**config.mk**
```make
export PLATFORM = ihp-sg13g2
export DESIGN_NAME = add_seq_flat
export DESIGN_NICKNAME = d
export VERILOG_FILES = /design/src/rtl/add_seq_if.sv /design/src/rtl/add_seq.sv /design/src/flat_wrapper.sv
export SDC_FILE = /design/constraint.sdc
export NUM_CORES = 1
export LEC_CHECK = 0
export BUFFER_PORTS_ARGS = -buffer_cell sg13g2_buf_2
export CAP_MARGIN = 0
export CORE_MARGIN = 25
export CORE_UTILIZATION = 60
export DETAILED_ROUTE_END_ITERATION = 7
export PLACE_DENSITY = 0.93
export SYNTH_ARGS = -nofsm -noshare
export SYNTH_HDL_FRONTEND = slang
export SYNTH_SLANG_ARGS = --single-unit
```
**constraint.sdc**
```tcl
create_clock -name clk -period 7.1 [get_ports clk]
set_input_delay 0.71 -clock clk [delete_from_list [all_inputs] [get_ports clk]]
set_output_delay 0.71 -clock clk [all_outputs]
set_load 0.1 [all_outputs]
```
**src/rtl/add_seq_if.sv**
```systemverilog
// add_seq_if: start/done handshake and operand/result bus for add_seq; ADD_SEQ_OVERFLOW_EN adds overflow.
interface add_seq_if #(parameter int WIDTH = 32);
  logic start;
  logic [WIDTH-1:0] R1;
  logic [WIDTH-1:0] R2;
  logic carryIn;
  logic busy;
  logic done;
  logic [WIDTH-1:0] R3;
  logic carryOut;
`ifdef ADD_SEQ_OVERFLOW_EN
  logic overflow;
  modport master (output start, R1, R2, carryIn, input busy, done, R3, carryOut, overflow);
  modport slave (input start, R1, R2, carryIn, output busy, done, R3, carryOut, overflow);
`else
  modport master (output start, R1, R2, carryIn, input busy, done, R3, carryOut);
  modport slave (input start, R1, R2, carryIn, output busy, done, R3, carryOut);
`endif
endinterface

```
**src/rtl/add_seq.sv**
```systemverilog
// add_seq: multi-cycle adder, CHUNK bits per clock with registered ripple carry; ADD_SEQ_OVERFLOW_EN adds signed overflow.
module add_seq #(
  parameter int WIDTH = 32,
  parameter int CHUNK = 8
) (
  input logic clk,
  input logic rst,
  add_seq_if.slave bus
);
  localparam int N = WIDTH / CHUNK;
  localparam int IW = N > 1 ? $clog2(N) : 1;
  typedef enum logic [1:0] {IDLE, RUN, DONE} state_t;
  generate
    if (WIDTH % CHUNK != 0) begin : g_bad_chunk
      $error("add_seq: WIDTH must be a multiple of CHUNK");
    end
  endgenerate
  state_t state_q, state_d;
  logic [WIDTH-1:0] a_q, a_d, b_q, b_d, sum_q, sum_d, r3_q, r3_d;
  logic c_q, c_d, co_q, co_d;
  logic [IW-1:0] idx_q, idx_d;
  logic [CHUNK-1:0] a_s, b_s, s_s;
  logic c_s, last;
`ifdef ADD_SEQ_OVERFLOW_EN
  logic ov_q, ov_d;
  assign bus.overflow = ov_q;
`endif
  always_comb begin
    a_s = a_q[idx_q*CHUNK +: CHUNK];
    b_s = b_q[idx_q*CHUNK +: CHUNK];
    {c_s, s_s} = {1'b0, a_s} + {1'b0, b_s} + {{CHUNK{1'b0}}, c_q};
    last = idx_q == IW'(N - 1);
    state_d = state_q;
    a_d = a_q;
    b_d = b_q;
    c_d = c_q;
    idx_d = idx_q;
    sum_d = sum_q;
    r3_d = r3_q;
    co_d = co_q;
`ifdef ADD_SEQ_OVERFLOW_EN
    ov_d = ov_q;
`endif
    if (state_q == RUN) begin
      sum_d[idx_q*CHUNK +: CHUNK] = s_s;
      c_d = c_s;
      idx_d = idx_q + 1'b1;
      state_d = last ? DONE : RUN;
      r3_d = last ? sum_d : r3_q;
      co_d = last ? c_s : co_q;
`ifdef ADD_SEQ_OVERFLOW_EN
      // carry into the MSB is recovered from the MSB's own sum bit
      ov_d = last ? (a_s[CHUNK-1] ^ b_s[CHUNK-1] ^ s_s[CHUNK-1] ^ c_s) : ov_q;
`endif
    end else if (bus.start) begin
      a_d = bus.R1;
      b_d = bus.R2;
      c_d = bus.carryIn;
      idx_d = '0;
      state_d = RUN;
    end else begin
      state_d = IDLE;
    end
  end
  always_ff @(posedge clk or posedge rst) begin
    if (rst) begin
      state_q <= IDLE;
      a_q <= '0;
      b_q <= '0;
      c_q <= 1'b0;
      idx_q <= '0;
      sum_q <= '0;
      r3_q <= '0;
      co_q <= 1'b0;
`ifdef ADD_SEQ_OVERFLOW_EN
      ov_q <= 1'b0;
`endif
    end else begin
      state_q <= state_d;
      a_q <= a_d;
      b_q <= b_d;
      c_q <= c_d;
      idx_q <= idx_d;
      sum_q <= sum_d;
      r3_q <= r3_d;
      co_q <= co_d;
`ifdef ADD_SEQ_OVERFLOW_EN
      ov_q <= ov_d;
`endif
    end
  end
  assign bus.busy = state_q == RUN;
  assign bus.done = state_q == DONE;
  assign bus.R3 = r3_q;
  assign bus.carryOut = co_q;
endmodule

```
**src/flat_wrapper.sv**
```systemverilog
// flat-port wrapper written by rule: the top's interface ports become plain ports
module add_seq_flat 
#(
  parameter int WIDTH = 32,
  parameter int CHUNK = 8
)
  (clk, rst, bus_start, bus_R1, bus_R2, bus_carryIn, bus_busy, bus_done, bus_R3, bus_carryOut);
  add_seq_if #(.WIDTH(WIDTH)) bus_i ();
  input logic clk;
  input logic rst;
  input wire logic [$bits(bus_i.start)-1:0] bus_start;
  input wire logic [$bits(bus_i.R1)-1:0] bus_R1;
  input wire logic [$bits(bus_i.R2)-1:0] bus_R2;
  input wire logic [$bits(bus_i.carryIn)-1:0] bus_carryIn;
  output wire logic [$bits(bus_i.busy)-1:0] bus_busy;
  output wire logic [$bits(bus_i.done)-1:0] bus_done;
  output wire logic [$bits(bus_i.R3)-1:0] bus_R3;
  output wire logic [$bits(bus_i.carryOut)-1:0] bus_carryOut;
  assign bus_i.start = bus_start;
  assign bus_i.R1 = bus_R1;
  assign bus_i.R2 = bus_R2;
  assign bus_i.carryIn = bus_carryIn;
  assign bus_busy = bus_i.busy;
  assign bus_done = bus_i.done;
  assign bus_R3 = bus_i.R3;
  assign bus_carryOut = bus_i.carryOut;
  add_seq #(.WIDTH(WIDTH), .CHUNK(CHUNK)) u_core (.clk(clk), .rst(rst), .bus(bus_i));
endmodule
```
**ihp-sg13g2_excerpts/config.mk**
```make
# Excerpt of ihp-sg13g2/config.mk
# The design's config.mk overrides what is set with ?=.
export DONT_USE_CELLS += \
sg13g2_lgcp_1 \
sg13g2_sighold \
sg13g2_slgcp_1 \
sg13g2_dfrbp_2
export IO_PLACER_V ?= Metal2
export IO_PLACER_H ?= Metal3
export MIN_ROUTING_LAYER    ?= Metal2
export MAX_ROUTING_LAYER    ?= Metal5
```
**ihp-sg13g2_excerpts/tech.lef**
```lef
# Excerpt of ihp-sg13g2/lef/sg13g2_tech.lef
LAYER Metal1
  TYPE ROUTING ;
  DIRECTION HORIZONTAL ;
  PITCH 0.42 ;
  WIDTH 0.16 ;
END Metal1
LAYER Metal2
  TYPE ROUTING ;
  DIRECTION VERTICAL ;
  PITCH 0.48 ;
  WIDTH 0.20 ;
END Metal2
LAYER Metal3
  TYPE ROUTING ;
  DIRECTION HORIZONTAL ;
  PITCH 0.42 ;
  WIDTH 0.20 ;
END Metal3
LAYER Metal4
  TYPE ROUTING ;
  DIRECTION VERTICAL ;
  PITCH 0.48 ;
  WIDTH 0.20 ;
END Metal4
LAYER Metal5
  TYPE ROUTING ;
  DIRECTION HORIZONTAL ;
  PITCH 0.42 ;
  WIDTH 0.20 ;
END Metal5
# Excerpt of ihp-sg13g2/lef/sg13g2_stdcell.lef
SITE CoreSite
  CLASS CORE ;
  SIZE 0.48 BY 3.78 ;
END CoreSite
```
**ihp-sg13g2_excerpts/setRC.tcl**
```tcl
# Excerpt of ihp-sg13g2/setRC.tcl
# kohm/um and pF/um, for estimates until the routed wires are extracted.
set_layer_rc -layer Metal2 -resistance 2.53519E-03 -capacitance 1.69121E-04
set_layer_rc -layer Metal3 -resistance 1.54329E-03 -capacitance 1.82832E-04
set_layer_rc -layer Metal4 -resistance 6.31424E-04 -capacitance 1.66454E-04
set_layer_rc -layer Metal5 -resistance 6.84051E-04 -capacitance 8.57431E-05
set_wire_rc -signal -resistance 2.07259E-03 -capacitance 1.73072E-04
set_wire_rc -clock -resistance 2.48603E-03 -capacitance 1.44812E-04
```
**ihp-sg13g2_excerpts/cells.lib**
```liberty
/* An excerpt, not the whole library; the values are those that the flow read. Cells: for some kinds
   of gate, the type with the most total area after synthesis. It also covers part of the worst
   setup path after synthesis. Some of that path's arcs have their delay table, with only the index
   points near the path's slews and loads. Where several tables fit an arc's edges, the slowest sets
   its delay; tables that set no delay on this path are left out. Further tables are examples, with
   their first few index points only. Everything else is left out. */
/* ihp-sg13g2/lib/sg13g2_stdcell_typ_1p20V_25C.lib */
library (sg13g2_stdcell_typ_1p20V_25C) {
  delay_model : table_lookup;
  capacitive_load_unit (1,pf);
  leakage_power_unit : "1pW";
  time_unit : "1ns";
  voltage_unit : "1V";
  input_threshold_pct_fall : 50;
  input_threshold_pct_rise : 50;
  nom_temperature : 25;
  nom_voltage : 1.2;
  output_threshold_pct_fall : 50;
  output_threshold_pct_rise : 50;
  slew_lower_threshold_pct_fall : 20;
  slew_lower_threshold_pct_rise : 20;
  slew_upper_threshold_pct_fall : 80;
  slew_upper_threshold_pct_rise : 80;
  operating_conditions (sg13g2_stdcell_typ_1p20V_25C) {
    process : 1;
    temperature : 25;
    voltage : 1.2;
  }
  lu_table_template (TIMING_DELAY_7x7ds1) {
    variable_1 : input_net_transition;
    variable_2 : total_output_net_capacitance;
  }
  power_lut_template (passive_POWER_7x1ds1) {
    variable_1 : input_transition_time;
  }
  cell (sg13g2_buf_1) {
    area : 7.2576;
    pin (X) {
      direction : "output";
      function : "A";
      timing () {
        related_pin : "A";
        timing_sense : positive_unate;
        timing_type : combinational;
        cell_rise (TIMING_DELAY_7x7ds1) {
          index_1 ("0.0186, 0.0966");
          index_2 ("0.039, 0.0648");
          values ( \
            "0.158891, 0.230819", \
            "0.192875, 0.26469" \
          );
        }
        cell_fall (TIMING_DELAY_7x7ds1) {
          index_1 ("0.0186, 0.0966");
          index_2 ("0.001, 0.0234, 0.039");
          values ( \
            "0.0526983, 0.107891, 0.142774", \
            "0.0854813, 0.142136, 0.177085" \
          );
        }
      }
    }
    pin (A) {
      direction : "input";
      capacitance : 0.00226339;
      rise_capacitance : 0.00229273;
      fall_capacitance : 0.00223405;
    }
  }
  cell (sg13g2_dfrbpq_1) {
    area : 48.9888;
    cell_leakage_power : 510.516;
    pin (Q) {
      direction : "output";
      function : "IQ";
      timing () {
        related_pin : "CLK";
        timing_sense : non_unate;
        timing_type : rising_edge;
        cell_fall (TIMING_DELAY_7x7ds1) {
          index_1 ("0.0186, 0.0966");
          index_2 ("0.001, 0.0234");
          values ( \
            "0.154285, 0.209118", \
            "0.191894, 0.246853" \
          );
        }
      }
    }
    pin (CLK) {
      direction : "input";
      capacitance : 0.00276968;
      rise_capacitance : 0.00296935;
      fall_capacitance : 0.00253673;
      internal_power () {
        rise_power (passive_POWER_7x1ds1) {
          index_1 ("0.0186, 0.0966, 0.174");
          values ( \
            "0.0110468, 0.0106605, 0.0106869" \
          );
        }
      }
    }
    pin (D) {
      direction : "input";
      capacitance : 0.00141962;
      rise_capacitance : 0.00140953;
      fall_capacitance : 0.00142972;
    }
    pin (RESET_B) {
      direction : "input";
      capacitance : 0.00508666;
      rise_capacitance : 0.00509659;
      fall_capacitance : 0.00507838;
    }
    ff (IQ,IQN) {
      clear : "RESET_B'";
      clocked_on : "CLK";
      next_state : "D";
    }
  }
  cell (sg13g2_inv_1) {
    area : 5.4432;
    pin (Y) {
      direction : "output";
      function : "!(A)";
      timing () {
        related_pin : "A";
        timing_sense : negative_unate;
        timing_type : combinational;
        cell_rise (TIMING_DELAY_7x7ds1) {
          index_1 ("0.0186, 0.0966, 0.174");
          index_2 ("0.001, 0.0234, 0.039, 0.0648, 0.108, 0.18");
          values ( \
            "0.0205647, 0.0848969, 0.128137, 0.199515, 0.318905, 0.518173", \
            "0.0398334, 0.127379, 0.172342, 0.243951, 0.363448, 0.563548", \
            "0.0494593, 0.16103, 0.211237, 0.285953, 0.405855, 0.604919" \
          );
        }
      }
    }
    pin (A) {
      direction : "input";
      capacitance : 0.00286745;
      rise_capacitance : 0.0029192;
      fall_capacitance : 0.00281571;
    }
  }
  cell (sg13g2_mux2_1) {
    area : 18.144;
    cell_leakage_power : 246.339;
    pin (X) {
      direction : "output";
      function : "(!S*A0)+(S*A1)";
      timing () {
        related_pin : "S";
        timing_sense : negative_unate;
        timing_type : combinational;
        when : "(A0 * !A1)";
        cell_fall (TIMING_DELAY_7x7ds1) {
          index_1 ("0.174, 0.3294");
          index_2 ("0.001, 0.0234");
          values ( \
            "0.193266, 0.259153", \
            "0.223782, 0.289763" \
          );
        }
      }
    }
    pin (A0) {
      direction : "input";
      capacitance : 0.00278055;
      rise_capacitance : 0.00282301;
      fall_capacitance : 0.00273808;
    }
    pin (A1) {
      direction : "input";
      capacitance : 0.00288461;
      rise_capacitance : 0.0029269;
      fall_capacitance : 0.00284232;
    }
    pin (S) {
      direction : "input";
      capacitance : 0.00505031;
      rise_capacitance : 0.00509659;
      fall_capacitance : 0.00500403;
    }
  }
  cell (sg13g2_nand2_1) {
    area : 7.2576;
    cell_leakage_power : 81.2456;
    pin (Y) {
      direction : "output";
      function : "!(A*B)";
    }
    pin (A) {
      direction : "input";
      capacitance : 0.00288593;
      rise_capacitance : 0.00292764;
      fall_capacitance : 0.00284422;
    }
    pin (B) {
      direction : "input";
      capacitance : 0.00297812;
      rise_capacitance : 0.00309603;
      fall_capacitance : 0.0028602;
    }
  }
  cell (sg13g2_nand2b_1) {
    area : 9.072;
    pin (Y) {
      direction : "output";
      function : "!(!A_N*B)";
      timing () {
        related_pin : "A_N";
        timing_sense : positive_unate;
        timing_type : combinational;
        cell_fall (TIMING_DELAY_7x7ds1) {
          index_1 ("0.0186, 0.0966");
          index_2 ("0.001, 0.0234, 0.039");
          values ( \
            "0.0626503, 0.158686, 0.222765", \
            "0.0948581, 0.191487, 0.25572" \
          );
        }
      }
    }
    pin (A_N) {
      direction : "input";
      capacitance : 0.00224218;
      rise_capacitance : 0.0022721;
      fall_capacitance : 0.00221226;
    }
    pin (B) {
      direction : "input";
      capacitance : 0.00302537;
      rise_capacitance : 0.00314371;
      fall_capacitance : 0.00290704;
    }
  }
  cell (sg13g2_nand3_1) {
    area : 9.072;
    pin (Y) {
      direction : "output";
      function : "!(A*B*C)";
      timing () {
        related_pin : "C";
        timing_sense : negative_unate;
        timing_type : combinational;
        cell_fall (TIMING_DELAY_7x7ds1) {
          index_1 ("0.3294, 0.6408");
          index_2 ("0.001, 0.0234, 0.039");
          values ( \
            "0.123249, 0.295429, 0.395541", \
            "0.153729, 0.37037, 0.482429" \
          );
        }
      }
    }
    pin (A) {
      direction : "input";
      capacitance : 0.00287977;
      rise_capacitance : 0.00291574;
      fall_capacitance : 0.0028438;
    }
    pin (B) {
      direction : "input";
      capacitance : 0.00300949;
      rise_capacitance : 0.00311491;
      fall_capacitance : 0.00290407;
    }
    pin (C) {
      direction : "input";
      capacitance : 0.00297917;
      rise_capacitance : 0.00310025;
      fall_capacitance : 0.00285809;
    }
  }
  cell (sg13g2_nor2_1) {
    area : 7.2576;
    cell_leakage_power : 82.9235;
    pin (Y) {
      direction : "output";
      function : "!(A+B)";
    }
    pin (A) {
      direction : "input";
      capacitance : 0.00304068;
      rise_capacitance : 0.00301218;
      fall_capacitance : 0.00306918;
    }
    pin (B) {
      direction : "input";
      capacitance : 0.00291906;
      rise_capacitance : 0.00299277;
      fall_capacitance : 0.00284534;
    }
  }
}
```
Use of the excerpt's cells after synthesis.
Instances and area: dfrbpq_1 (count 126, area 6172.6 um^2); mux2_1 (count 98, area 1778.1 um^2); nand2_1 (count 28, area 203.2 um^2); nor2_1 (count 25, area 181.4 um^2); buf_1 (count 21, area 152.4 um^2); nand3_1 (count 7, area 63.5 um^2); inv_1 (count 9, area 49.0 um^2); nand2b_1 (count 2, area 18.1 um^2); other types (22) (count 111, area 1747.0 um^2); all cells (count 427, area 10365.4 um^2).

Cell delays on the worst setup path before layout. OpenSTA, ideal clock, no wires.

Kind: flip-flop to flip-flop. Clock arrival at the launching flip-flop: 0.0000 ns.

Arcs: dfrbpq_1 (arc CLK -> Q, edges rise -> fall, input slew 0.0000 ns, output load 0.0044 pF, cell delay 0.1538 ns, arrival at the output 0.1538 ns); nand2b_1 (arc A_N -> Y, edges fall -> fall, input slew 0.0244 ns, output load 0.0022 pF, cell delay 0.0703 ns, arrival at the output 0.2241 ns); buf_1 (arc A -> X, edges fall -> fall, input slew 0.0303 ns, output load 0.0170 pF, cell delay 0.0972 ns, arrival at the output 0.3213 ns); inv_1 (arc A -> Y, edges fall -> rise, input slew 0.0613 ns, output load 0.1121 pF, cell delay 0.3547 ns, arrival at the output 0.6760 ns); nand3_1 (arc C -> Y, edges rise -> fall, input slew 0.4570 ns, output load 0.0022 pF, cell delay 0.1462 ns, arrival at the output 0.8222 ns); buf_1 (arc A -> X, edges fall -> fall, input slew 0.0862 ns, output load 0.0238 pF, cell delay 0.1386 ns, arrival at the output 0.9607 ns); inv_1 (arc A -> Y, edges fall -> rise, input slew 0.0816 ns, output load 0.0126 pF, cell delay 0.0792 ns, arrival at the output 1.0399 ns); buf_1 (arc A -> X, edges rise -> rise, input slew 0.0688 ns, output load 0.0510 pF, cell delay 0.2141 ns, arrival at the output 1.2540 ns); mux2_1 (arc S -> X, edges rise -> fall, input slew 0.2150 ns, output load 0.0014 pF, cell delay 0.2026 ns, arrival at the output 1.4565 ns).

Data arrival time: 1.4565 ns. Required time: 6.9740 ns. Slack: 5.5175 ns.

==> summary.json <==
{
  "setup_path": {
    "critPathKind": "reg -> reg",
    "r2r_start": "u_core.idx_q[0]$_DFFE_PP0P_",
    "startpoint_type": "flop",
    "crit_fanout": 8,
    "critical_path.endpoint_type": "flop",
    "cp_data_arrival_time_ps": 2860,
    "timing.critical_path.from": "u_core.idx_q[0]$_DFFE_PP0P_",
    "worst_ep_required_time_ps": 7410
  },
  "finish": {
    "layout.nets": 665,
    "fill_cells": 662,
    "areaGrowthSynthToFinish_pct": 17.71,
    "layout_commonest_cell": "sg13g2_dfrbpq_1",
    "most-common-layout-cells": "sg13g2_dfrbpq_1 (126), sg13g2_buf_2 (102), sg13g2_mux2_1 (98), sg13g2_buf_1 (46), sg13g2_buf_4 (33)",
    "antenna_cells": 0,
    "layout-drive-gt1-share": 0.2563
  },
  "global_route": {
    "antenna_found_initial": 0,
    "grt_pass1_vias": 4202,
    "globalRouteOverflowTotal": 0,
    "largest_net_degree_at_the_start_of_global_routing": 17,
    "groute.usage.overall": 0.08012,
    "grt_first_pass_wirelength_um": 30000
  },
  "sta": {
    "finalMaxSlewViolations": 0,
    "period_minus_slack_ps": 2545,
    "fin_tns_setup_ps": 0,
    "worst-slew-pin-transition_ps": 599.9,
    "final_hold_viol_count": 0,
    "slew_headroom": 0.7607,
    "rsz0062_at_grt": "no",
    "max_clock_freq_ghz": 0.3929,
    "final.setup_skew_ps": 15.77,
    "final-setup-viol-count": 0,
    "fanout_violations": 1,
    "min_period_over_period": 0.3585
  },
  "route": {
    "drtIter0Drc": 293,
    "drtAntennaViolNets": 0,
    "totalWireLength_um": 19380,
    "wire_length_on_metal2_um": 9869,
    "route.metal3.wl_um": 8816,
    "number_of_search_and_repair_iterations_in_the_first_detailed_routing_pass": 4,
    "drc": 0,
    "routed-via-count": 3858,
    "metal4_wl_um": 696,
    "drt-vias-per-instance": 6.462,
    "top_layer": "Metal4",
    "route.detailed.wl_per_inst_um": 32.47
  },
  "run_status": {
    "failing_checks": "max-fanout violations",
    "status": "finished with violations"
  },
  "synthesis": {
    "post_synthesis_mean_instance_area_um2": 24.28,
    "synth-seq-cells": 126,
    "syn_area_um2": 10370,
    "synth_cells": 427,
    "ys_seq_area_frac": 0.5955,
    "postSynth.topFlopCell": "sg13g2_dfrbpq_1",
    "yosys_warnings": 1,
    "number_of_distinct_standard_cells_referenced_by_the_synthesized_netlist": 30,
    "synth.net_count": 495
  },
  "worst_hold_path": {
    "worst_hold_path_type": "reg -> reg",
    "start_point_of_the_worst_min_delay_path": "u_core.sum_q[12]$_DFFE_PP0P_"
  },
  "cts": {
    "tritoncts": "built",
    "number_of_buffers_inserted_for_hold_repair_after_clock_tree_synthesis": 0,
    "clkSinkCount": 126,
    "clk_path_buf_depth": 3,
    "cts.root.buffer_cell": "sg13g2_buf_4",
    "setup_repair_bufs_after_cts": 0,
    "clkLatencyLatePin_ps": 430,
    "cts-resized-gates": 0,
    "cts.clk_slew.worst_paths_ps": 40,
    "number_of_buffers_added_by_the_clock_tree_synthesis_step": 49,
    "cts_htree_levels": 5
  },
  "floorplanning": {
    "boundaryPins": 103,
    "die-height_um": 181.4,
    "initial_core_util": 0.6178,
    "die_width_um": 181.4,
    "placement_row_count": 34,
    "core_um2": 16780,
    "tapcell.inserted": 0,
    "die_area_um2": 32920
  },
  "placement": {
    "detailed_place_hpwl_um": 15310,
    "gp_congestion": 0.5532,
    "portBuffers": 102
  },
  "run": {
    "max_cap_check_violation_count": 0
  }
}
[flip-flops by register name, indices dropped and copies added (netlist names)]
register             flops
u_core.idx_q             2
u_core.bus.carryOut      1
u_core.b_q              32
u_core.a_q              32
u_core.sum_q            24
u_core.bus.R3           32
u_core.state_q           2
u_core.c_q               1
[synthesized netlist by cell type, drive strengths merged, types with 5 or more instances]
cell type,number,area share
buf,29,0.028
inv,9,0.0047
nor2,25,0.018
xor2,6,0.0084
a21o,6,0.0074
xnor2,9,0.013
nand2,29,0.021
o21ai,20,0.018
mux2,98,0.17
a22oi,8,0.0084
or4,8,0.011
mux4,16,0.059
nand3,7,0.0061
dfrbpq,126,0.60
nor3,5,0.0044
nand4,6,0.0063
[through the flow]
stage	cell area [um2]	worst slack, ps	util	instances	hold WS, ps
floorplan	10370	4027	-	427	262.3
global placement	11330	4738	0.6755	546	272.5
detailed placement	11330	4588	0.6755	546	281.5
CTS	12200	4577	0.7272	597	292.0
global route	12200	4364	0.7272	597	307.9
finish	12200	4555	0.7272	597	288.7
[final timing paths]
kind	endpoint	depth (start not counted)	slack, ps
min in group asynchronous	u_core.a_q[22]$_DFFE_PP0P_	2	620
worst min-delay path	u_core.sum_q[12]$_DFFE_PP0P_	2	290
worst max register to register	u_core.sum_q[21]$_DFFE_PP0P_	9	4550
worst max-delay path	u_core.sum_q[21]$_DFFE_PP0P_	9	4550
max in group asynchronous	u_core.b_q[27]$_DFFE_PP0P_	6	5460
worst min register to register	u_core.sum_q[12]$_DFFE_PP0P_	2	290
[worst max-delay path: stages (launching register included)]
cell and delay, ps:
sg13g2_dfrbpq_1 250, sg13g2_buf_1 310, sg13g2_buf_1 330, sg13g2_mux4_1 320, sg13g2_a22oi_1 130, sg13g2_and3_1 110, sg13g2_a221oi_1 400, sg13g2_buf_1 220
sg13g2_xor2_1 220, sg13g2_mux2_1 140
[kinds of logic (layout without fill, tap and decap cells)]
logic type	Yosys count	count (layout)	synth area share
and+or+nand+nor	93	93	0.07895
DFF	126	126	0.5955
muxes	114	114	0.2304
xor gates and xnor gates	15	15	0.02101
AOI/OAI and AO/OA	41	41	0.04146
buffers and inverters	38	208	0.03273
[cell type report]
class,count,area [um2],share of cell area
repair buffers,148,1259,0.1032
inverters,9,48.99,0.004015
clock buffers,49,856.4,0.07019
multi-input cells,263,3854,0.3158
flip-flops and latches,126,6173,0.5059
clock inverters,2,10.89,0.0008922
[routing by layer]
metal / vias to the layer above / global-route usage
Metal1: 1982 / -
Metal3: 110 / 0.1301
Metal4: 0 / 0.003221
Metal5: - / 0
Metal2: 1766 / 0.1944
Power is left out: the tool's default activity adds up to more than one toggle a clock period on the data nets, which glitch-free logic cannot reach.
